File: config.mk
export PLATFORM = ihp-sg13g2
export DESIGN_NAME = regfile_bypass_sb
export DESIGN_NICKNAME = d
export VERILOG_FILES = /design/src/rtl/cpu_pkg.sv /design/src/rtl/rf_scoreboard.sv /design/src/rtl/regfile_bypass_sb.sv
export SDC_FILE = /design/constraint.sdc
export NUM_CORES = 1
export LEC_CHECK = 0
export BUFFER_PORTS_ARGS = -buffer_cell sg13g2_buf_1
export CAP_MARGIN = 20
export CORE_MARGIN = 20
export CORE_UTILIZATION = 65
export CTS_CLUSTER_DIAMETER = 200
export DETAILED_ROUTE_END_ITERATION = 10
export PLACE_DENSITY = 0.95
export SLEW_MARGIN = 20
export SYNTH_ARGS = -nofsm -noshare
export SYNTH_HDL_FRONTEND = slang
export SYNTH_SLANG_ARGS = --single-unit
export TNS_END_PERCENT = 100
File: constraint.sdc
create_clock -name Clock -period 2 [get_ports Clock]
set_input_delay 0.4 -clock Clock [delete_from_list [all_inputs] [get_ports Clock]]
set_output_delay 0.4 -clock Clock [all_outputs]
set_load 0.01 [all_outputs]
File: src/rtl/cpu_pkg.sv
// Shared definitions for the CPU register file: default geometry,
// the register index type and the index of the optional zero register.
package cpu_pkg;

    localparam int CPU_DATA_W = 16;
    localparam int CPU_DEPTH  = 8;
    localparam int CPU_ADDR_W = $clog2(CPU_DEPTH);

    // Register index at the default depth
    typedef logic [CPU_ADDR_W-1:0] reg_idx_t;

    // Register that reads as zero when the hardwired-zero option is enabled
    localparam int ZERO_IDX = 0;

endpackage

File: src/rtl/rf_scoreboard.sv
// Per-register busy scoreboard. An issue marks its destination busy and a
// writeback retires it; when both hit the same register in one cycle the
// newer producer (the issue) wins. The zero register never goes busy.
module rf_scoreboard
    import cpu_pkg::*;
#(
    parameter int  DEPTH    = CPU_DEPTH,
    parameter bit  ZERO_REG = 1'b0,
    localparam int ADDR_W   = $clog2(DEPTH)
) (
    input  logic              clk,
    input  logic              rst_n,
    input  logic [ADDR_W-1:0] set_idx,
    input  logic              set_valid,
    input  logic [ADDR_W-1:0] clr_idx,
    input  logic              clr_valid,
    output logic [DEPTH-1:0]  busy
);

    logic [DEPTH-1:0] busy_reg;
    logic [DEPTH-1:0] busy_next;

    genvar gi;
    generate
        for (gi = 0; gi < DEPTH; gi++) begin : g_bit
            if (ZERO_REG && (gi == ZERO_IDX)) begin : g_zero
                // Hardwired-zero register can never have a pending producer
                assign busy_next[gi] = 1'b0;
            end else begin : g_live
                logic set_hit;
                logic clr_hit;
                assign set_hit = set_valid && (set_idx == ADDR_W'(gi));
                assign clr_hit = clr_valid && (clr_idx == ADDR_W'(gi));
                // Set has priority over clear for the same register
                assign busy_next[gi] = set_hit | (busy_reg[gi] & ~clr_hit);
            end
        end
    endgenerate

    // Scoreboard state register, cleared immediately by reset
    always_ff @(posedge clk or negedge rst_n) begin
        if (!rst_n) begin
            busy_reg <= '0;
        end else begin
            busy_reg <= busy_next;
        end
    end

    assign busy = busy_reg;

endmodule

File: src/rtl/regfile_bypass_sb.sv
// Parametrised register file with two combinational read ports, one
// writeback port, optional write-to-read bypass, optional hardwired zero
// register and a busy scoreboard used by decode for RAW hazard detection.
module regfile_bypass_sb
    import cpu_pkg::*;
#(
    parameter int  DATA_W   = CPU_DATA_W,
    parameter int  DEPTH    = CPU_DEPTH,
    parameter bit  ZERO_REG = 1'b0,
    parameter bit  BYPASS   = 1'b1,
    localparam int ADDR_W   = $clog2(DEPTH)
) (
    input  logic              Clock,
    input  logic              Reset_n,
    input  logic [ADDR_W-1:0] RS,
    input  logic [ADDR_W-1:0] RT,
    output logic [DATA_W-1:0] ReadRS,
    output logic [DATA_W-1:0] ReadRT,
    input  logic [ADDR_W-1:0] RD,
    input  logic [DATA_W-1:0] WriteData,
    input  logic              RegWrite,
    input  logic [ADDR_W-1:0] IssueRD,
    input  logic              IssueValid,
    output logic              BusyRS,
    output logic              BusyRT,
    output logic [DEPTH-1:0]  BusyVec
);

    logic [DATA_W-1:0] rf_reg [DEPTH];
    logic              rs_zero;
    logic              rt_zero;
    logic              rs_fwd;
    logic              rt_fwd;

    genvar gi;
    generate
        for (gi = 0; gi < DEPTH; gi++) begin : g_reg
            // Writes to the zero register are dropped so it stays at its reset value
            localparam bit WRITABLE = !(ZERO_REG && (gi == ZERO_IDX));
            logic we;
            assign we = WRITABLE && RegWrite && (RD == ADDR_W'(gi));

            // One storage register, cleared immediately by reset
            always_ff @(posedge Clock or negedge Reset_n) begin
                if (!Reset_n) begin
                    rf_reg[gi] <= '0;
                end else if (we) begin
                    rf_reg[gi] <= WriteData;
                end
            end
        end
    endgenerate

    rf_scoreboard #(
        .DEPTH    (DEPTH),
        .ZERO_REG (ZERO_REG)
    ) u_scoreboard (
        .clk       (Clock),
        .rst_n     (Reset_n),
        .set_idx   (IssueRD),
        .set_valid (IssueValid),
        .clr_idx   (RD),
        .clr_valid (RegWrite),
        .busy      (BusyVec)
    );

    // Decode which read ports address the zero register or are forwarded
    always_comb begin
        rs_zero = ZERO_REG && (RS == ADDR_W'(ZERO_IDX));
        rt_zero = ZERO_REG && (RT == ADDR_W'(ZERO_IDX));
        rs_fwd  = BYPASS && RegWrite && (RD == RS) && !rs_zero;
        rt_fwd  = BYPASS && RegWrite && (RD == RT) && !rt_zero;
    end

    // Read muxes: reset and zero register force 0, then bypass, then storage
    always_comb begin
        ReadRS = rf_reg[RS];
        ReadRT = rf_reg[RT];
        if (!Reset_n || rs_zero) begin
            ReadRS = '0;
        end else if (rs_fwd) begin
            ReadRS = WriteData;
        end
        if (!Reset_n || rt_zero) begin
            ReadRT = '0;
        end else if (rt_fwd) begin
            ReadRT = WriteData;
        end
    end

    // A pending write is no longer a hazard once its data is being forwarded
    always_comb begin
        BusyRS = Reset_n && BusyVec[RS] && !(BYPASS && RegWrite && (RD == RS));
        BusyRT = Reset_n && BusyVec[RT] && !(BYPASS && RegWrite && (RD == RT));
    end

endmodule

* Yosys cells after proc, flatten, opt, wreduce, memory -nomap -nowiden
Cells that the tools add are included.
Word-level totals: input bits 32, word-level logic and storage cells 95, output and inout port bits 42, register bits 136
Operators by class: order comparisons 4, mux-type cells 14, bitwise logic cells 26, reduce and logical (&&, ||, !) cells 26, equal/unequal tests 16
Operator list (number):
- two-way mux 16 bit | 8
- binary-select mux 16 bit (select 3 bit) | 2
- equality test 3 bit, second input constant | 8
- logical AND 1 bit | 22
- equality test 3 x 2 -> 1 bit, second input constant | 4
- bitwise AND 1 bit | 8
- >= comparator 4 bit, second input constant | 2
- less-than comparator 3 x 4 -> 1 bit, second input constant | 2
- inverter 1 bit | 8
- inverter 3 -> 4 bit | 2
- OR 1 bit | 8
- binary-select mux 1 bit (select 3 bit) | 2
- equality test 3 x 1 -> 1 bit, second input constant | 2
- equality test 3 bit | 2
- logical NOT 3 bit | 2
- logical NOT 1 bit | 2
- two-way mux 1 bit | 2

* Depth between registers and ports, before layout
Gate-level depths: netlist of the first run.
depth in word-level cells 6, mapped depth 7, depth with buffers taken out 4

* Hierarchy
A second synthesis of the first run with hierarchy kept.
Unflattened totals: cells, all modules 638, area, all modules 14092.4 sq um
Modules (own cells, without submodules):
- regfile_bypass_sb | instances 1, cells each 602, area an instance 13448.3 sq um, sequential area each 6270.6 sq um
- rf_scoreboard | instances 1, cells each 36, area an instance 644.1 sq um, sequential area each 391.9 sq um

* Worst setup path before layout of the first run
No wires, ideal clock.
kind input to output, start input RD[2], end output ReadRS[10], data arrival time 1135 ps, slack 465 ps, data required time 1600 ps, stages 6, cell sequence buf_8 > xor2_1 > nor4_2 > buf_8 > nand2_2 > o21ai_1
On the way: cells in the longest elaborated chain, start to end 4
Ends and longest elaborated chain:
- from (decl) | RTL line regfile_bypass_sb.sv:19 | input logic [ADDR_W-1:0] RD,
- equality test 3 bit | RTL line regfile_bypass_sb.sv:71 | rs_fwd = BYPASS && RegWrite && (RD == RS) && !rs_zero;
- logical AND 1 bit | RTL line regfile_bypass_sb.sv:71
- two-way mux 16 bit | RTL line regfile_bypass_sb.sv:81 | end else if (rs_fwd) begin
- two-way mux 16 bit | RTL line regfile_bypass_sb.sv:79 | if (!Reset_n || rs_zero) begin
- to (decl) | RTL line regfile_bypass_sb.sv:17 | output logic [DATA_W-1:0] ReadRS,
Every way passes these cells.

* Worst setup path in the final report of the first run
start input RegWrite, end output ReadRT[7]
On the way: cells in the longest elaborated chain, start to end 3
Ends and longest elaborated chain:
- from (decl) | RTL line regfile_bypass_sb.sv:21 | input logic RegWrite,
- logical AND 1 bit | RTL line regfile_bypass_sb.sv:72 | rt_fwd = BYPASS && RegWrite && (RD == RT) && !rt_zero;
- two-way mux 16 bit | RTL line regfile_bypass_sb.sv:86 | end else if (rt_fwd) begin
- two-way mux 16 bit | RTL line regfile_bypass_sb.sv:84 | if (!Reset_n || rt_zero) begin
- to (decl) | RTL line regfile_bypass_sb.sv:18 | output logic [DATA_W-1:0] ReadRT,
Every way passes these cells.

==> impl_metrics.csv, run 1 <==
group,metric,value,unit
routing,vias,6317,
global_route,antenna_found_initial,0,
critical_path,end_kind,"primary output",
job,drv_cap,0,
pwr,powerDensity,586.3,mW/mm²
layout,multiInputGateArea,0.006624,mm²
sta,slew_headroom,0.8321,
global_route,grt_use_metal4,0.02967,
global_route,gr-total-overflow,0,
layout,layout.area.seq,0.006662,mm²
floorplanning,initial_utilization,0.6712,
floorplanning,fp.dieH,188.1,µm
sta,drv_slew,0,
logic_synthesis,yosys-top-cells-area,"dfrbpq_1, mux4_1, mux2_1, buf_8, o21ai_1",
logic_synthesis,syn_area_per_cell,24.62,µm²
pwr,p_leak,478.2,nW
routing,drt_iter0_drc,626,
clock_network,h-tree-depth,5,
logic_synthesis,netlist_area,0.01425,mm²
placed_design,place_congestion,0.5394,
floorplanning,num_rows,38,
routing,routed-wl-metal3,13.63,mm
layout,fin_area,0.01633,mm²
placed_design,port_buffers,73,
placed_design,dpl_cell_area,0.01474,mm²
outcome,status,"complete, but fails checks",
clock_network,cts_tree,"built",
routing,avgRoutedWirePerCell,47.03,µm
logic_synthesis,netlist.area_leader.share,0.4674,
floorplanning,core,0.02124,mm²
layout,syn_to_final_growth,14.59,%
global_route,grt_use_metal2,0.3424,
layout,drive_above_1_share,0.1476,
layout,largest_reg_flops,128,
logic_synthesis,synth_nets,611,
placed_design,dp_hpwl,23.60,mm
logic_synthesis,yosysMostFrequentCell,"dfrbpq_1",
logic_synthesis,synth_seq_area_share,0.4674,
sta,setup-violations-final,0,
sta,period_needed,1.972,ns
hold_path,hold_path_depth,3,
layout,fillers,657,
clock_network,path_clk_slew,0.02,ns
global_route,grt_pass1_wl,51.74,mm
hold_path,hp-class,"input port to register",
clock_network,postCtsHoldBufs,0,
routing,wl_metal2,17.08,mm
logic_synthesis,yosys.area.top_type,"dfrbpq_1",
sta,period_share,0.9860,
global_route,grt_max_degree,17,
floorplanning,die-area,0.03538,mm²
global_route,grt_pass1_vias,6229,
logic_synthesis,ys_warn_count,1,
clock_network,cts_inserted_buffers,49,
clock_network,clock_path_buffers,3,
routing,viasPerCell,8.400,
critical_path,cp-start-kind,"input port",
sta,tns,0,ns
routing,wl_metal4,4.537,mm
global_route,grt_usage,0.1317,
routing,antenna_left,0,
sta,drv_fanout,1,
global_route,use_metal3,0.1778,
logic_synthesis,synthFlopType,"dfrbpq_1",
sta,fmax,0.5071,GHz
critical_path,critical_path_class,"input port to primary output",
logic_synthesis,yosysUniqueCellTypes,26,
routing,wirelength,35.37,mm
clock_network,post_cts.repair.setup_buffers,0,
sta,hold_viol,0,
routing,drcViolationCount,0,
pwr,irDropWorstVdd,0.003747,V
critical_path,critPathArrivalTime,1.57,ns
logic_synthesis,synth-seq-cells,136,
logic_synthesis,synth_cells,579,
logic_synthesis,synthTopCellsByCount,"dfrbpq_1, mux2_1, mux4_1",
sta,worst_slack,0.02803,ns
floorplanning,fp.dieW,188.1,µm
outcome,violations,"fanout limit",
placed_design,pre_cts_slack,-0.05458,ns
floorplanning,tap_cells,0,
floorplanning,io_pins,74,
clock_network,cts-root-buf,"buf_8",
critical_path,worst-path-max-fanout,7,
sta,worstMarginPinSlew,0.4210,ns
critical_path,critPathRequiredTime,1.60,ns
critical_path,worstRegToRegCells,2,
layout,finish.utilization,0.7691,
layout,diodes,0,
routing,first_pass_iters,5,
sta,clock_skew,0,ns
sta,holdWs,0.2772,ns
layout,layout.nets,778,
clock_network,clock_sinks,136,
global_route,top_usage_layer,"Metal2",
sta,rsz0062_at_grt,"yes",
clock_network,cts-resized-gates,2,
clock_network,clk_latency,0.36,ns
[path summary, 6_finish.rpt]
kind	start	slack [ns]	endpoint
setup / recovery	RegWrite	0.03	ReadRT[7]
hold / removal	IssueValid	0.28	u_scoreboard.busy[3]$_DFF_PN0_
setup reg to reg	u_scoreboard.busy[6]$_DFF_PN0_	1.47	u_scoreboard.busy[6]$_DFF_PN0_
hold reg to reg	u_scoreboard.busy[1]$_DFF_PN0_	0.33	u_scoreboard.busy[1]$_DFF_PN0_
max in group asynchronous	Reset_n	0.54	rf_reg[65]$_DFFE_PN0P_
min in group asynchronous	Reset_n	0.56	rf_reg[20]$_DFFE_PN0P_
[layer usage]
metal,vias up,share of wire
Metal1,2665,-
Metal3,537,0.39
Metal5,-,0.0034
Metal4,22,0.13
Metal2,3093,0.48
[power by group]
group	internal, W	switching [W]	total (W)
Clock	0.00238	0.00105	0.00343
Combinational	0.000777	0.000573	0.00135
Sequential	0.00441	0.000381	0.00479
Total	0.00757	0.00201	0.00958
[layout by cell type (no fill, tap or decap), types with 21 or more instances in the layout]
master    count
a21oi_1      34
buf_1       145
buf_2        26
buf_8        38
dfrbpq_1    136
mux2_1      128
mux4_1       68
nand2_1      21
nor2b_1      36
o21ai_1      38
[worst max-delay path: stages]
cell	delay (ns)
buf_1	0.15
nand2_1	0.19
nor4_2	0.30
buf_2	0.23
nand2_2	0.08
o21ai_1	0.07
buf_1	0.14
[logic make-up after synthesis]
kind of cell           count (synthesis)  share of synthesized area
multiplexers                         196                     0.3447
AND/OR/NAND/NOR                      100                    0.06632
flip-flops                           136                     0.4674
XOR/XNOR                               6                   0.006110
buffers and inverters                 67                    0.06785
AO/OA/AOI/OAI                         74                    0.04761
[through the flow]
| step | std cells | total power [W] |
|---|---|---|
| 2_1_floorplan | 579 | 0.005609 |
| 3_3_place_gp | 694 | 0.005908 |
| 3_5_place_dp | 695 | 0.006039 |
| 4_1_cts | 752 | 0.009486 |
| 5_1_grt | 752 | 0.009807 |
| 6_report | 752 | 0.009576 |
[layout make-up]
type / count / share of cell area
clock buffer: 49 / 0.09209
clock inverter: 8 / 0.002666
inverter: 1 / 0.0003333
multi-input combinational: 376 / 0.4056
sequential: 136 / 0.4079
timing repair buffer: 182 / 0.09142
Power figures use the tool's default switching activity.
==> run 2, diff against run 1 <==
Settings changed: CORE_UTILIZATION 65 to 54, PLACE_DENSITY 0.95 to 0.87.
Clock period 2 ns to 1.8 ns, I/O delays scaled along.
==> run 2 against run 1 <==
Effect of this change:
- the flow still finishes with violations (fanout limit)
- cell count increased by 1.1%
- critical path depth is 1 higher
- setup slack gained 0.0046 ns
- core utilization fell by 13 points
- total power up 9.6%
- clock power up 9.6%
- non-clock buffer count is 8 higher
- die area is 16% higher
- register-to-register slack worse by 0.19 ns
- via count is 6.9% lower
- sequential share of layout area shrank 0.51 points
- critical path type unchanged
- sequential power is 10% higher
==> impl_metrics.csv, run 2 (synthesis gave the netlist of run 1 again) <==
group,metric,value,unit
outcome,status,"complete, but fails checks",
outcome,violations,"fanout limit",
hold_path,hp-class,"input port to register",
floorplanning,initial_utilization,0.5534,
sta,worstMarginPinSlew,0.3964,ns
critical_path,cp-start-kind,"input port",
pwr,p_clk_frac,0.358,
routing,drcViolationCount,0,
routing,wirelength,31.40,mm
layout,finish.utilization,0.6421,
clock_network,cts_inserted_buffers,49,
routing,vias,5879,
global_route,grt_pass1_vias,5886,
floorplanning,fp.dieH,202.5,µm
placed_design,dp_hpwl,22.57,mm
floorplanning,io_pins,74,
routing,first_pass_iters,4,
critical_path,rr_startpoint,"u_scoreboard.busy[3]$_DFF_PN0_",
global_route,antenna_found_initial,0,
pwr,irDropWorstVdd,0.005039,V
global_route,grt_max_degree,17,
layout,syn_to_final_growth,16.03,%
layout,layout.nets,786,
placed_design,pre_cts_slack,0.05056,ns
sta,holdWs,0.2575,ns
critical_path,cp_cell_sequence,"buf_1 > xor2_1 > nor4_2 > nand2b_1 > buf_4 > buf_1 > o21ai_1 > buf_1",
critical_path,critPathArrivalTime,1.41,ns
routing,viasPerCell,7.736,
critical_path,critical_path_class,"input port to primary output",
clock_network,clock_sinks,136,
pwr,p_seq_frac,0.503,
critical_path,end_kind,"primary output",
clock_network,path_clk_slew,0.02,ns
pwr,powerDensity,634.7,mW/mm²
layout,mostFrequentLayoutCell,"buf_1",
floorplanning,die-area,0.04099,mm²
layout,diodes,0,
sta,drv_slew,0,
pwr,switchingPower,0.002079,W
clock_network,h-tree-depth,5,
pwr,p_comb_frac,0.139,
routing,antenna_left,0,
critical_path,cp_common_cell,"buf_1",
layout,most-common-layout-cells,"buf_1, dfrbpq_1, mux2_1, mux4_1, buf_8",
floorplanning,fp.dieW,202.5,µm
sta,setup-violations-final,0,
critical_path,cp-startpoint,"RS[0]",
sta,worst_slack,0.03259,ns
layout,largest_reg_flops,128,
sta,tns,0,ns
placed_design,place_congestion,0.5483,
clock_network,cts_tree,"built",
critical_path,critPathRequiredTime,1.44,ns
sta,clock_skew,0,ns
job,drv_cap,0,
placed_design,port_buffers,73,
layout,fillers,1078,
sta,period_needed,1.767,ns
floorplanning,num_rows,42,
pwr,p_int,0.008418,W
sta,hold_viol,0,
global_route,gr-total-overflow,0,
clock_network,clk_latency,0.36,ns
critical_path,crit_slowest_cell,"nor4_2",
hold_path,hold_path_startpoint,"WriteData[14]",
layout,drive_above_1_share,0.1539,
routing,avgRoutedWirePerCell,41.32,µm
floorplanning,core,0.02576,mm²
sta,drv_fanout,1,
global_route,grt_usage,0.1008,
sta,fmax,0.5658,GHz
pwr,p_sw_frac,0.1980,
clock_network,clock_path_buffers,3,
clock_network,cts-root-buf,"buf_8",
critical_path,worst-path-max-fanout,6,
sta,period_share,0.9819,
floorplanning,tap_cells,0,
sta,slew_headroom,0.8419,
pwr,p_leak,736.4,nW
critical_path,max_stage_delay,0.18,ns
routing,drt_iter0_drc,520,
global_route,grt_pass1_wl,47.45,mm
==> run 2: power by group through the flow <==
| stage | combinational [W] | clock, W | sequential (W) |
|---|---|---|---|
| floorplan | 0.00109 | 0 | 0.00514 |
| global placement | 0.00137 | 0 | 0.00521 |
| detailed placement | 0.00142 | 0 | 0.00528 |
| CTS | 0.00145 | 0.00375 | 0.00526 |
| global route | 0.00155 | 0.00390 | 0.00532 |
| finish | 0.00146 | 0.00376 | 0.00528 |
==> run 2: what timing repair did <==
action	4_1_cts	5_1_grt
hold buffers	0	0
setup endpoints to repair	0	20
resized for setup	0	9
setup buffers	0	2
==> run 2: through the flow <==
stage	cells	area, µm²	total power [W]
floorplan	579	14250	0.006232
global placement	701	14930	0.006585
detailed placement	701	14930	0.006692
CTS	758	16480	0.01046
global route	760	16540	0.01078
finish	760	16540	0.01050
==> run 2: worst paths after layout <==
kind                            cells after the start  slack [ns]                        endpoint
worst max-delay path                                8        0.03                      ReadRS[11]
worst min-delay path                                2        0.26          rf_reg[14]$_DFFE_PN0P_
worst max register to register                      2        1.28  u_scoreboard.busy[3]$_DFF_PN0_
worst min register to register                      2        0.32  u_scoreboard.busy[1]$_DFF_PN0_
max in group asynchronous                           6        0.46           rf_reg[0]$_DFFE_PN0P_
min in group asynchronous                           2        0.43          rf_reg[69]$_DFFE_PN0P_
==> run 2: per-layer routing <==
| metal | global-route usage | up-vias | routed length [µm] |
|---|---|---|---|
| Metal3 | 0.1369 | 265 | 12280 |
| Metal5 | 0 | - | 19 |
| Metal1 | - | 2688 | - |
| Metal2 | 0.2750 | 2922 | 17170 |
| Metal4 | 0.008261 | 4 | 1935 |
==> run 2: layout make-up <==
cell class,count,area [µm²],area share
clock buffers,49,1504,0.09095
clock inverters,8,43.55,0.002633
inverters,1,5.443,0.0003291
multi-input cells,376,6655,0.4024
flip-flops and latches,136,6662,0.4029
repair buffers,190,1667,0.1008
==> run 2: critical path, delay by kind of cell <==
kind	cells	cell delay [ns]
AO/OA/AOI/OAI	1	0.10
buffers and inverters	4	0.48
AND/OR/NAND/NOR	2	0.31
XOR/XNOR	1	0.15
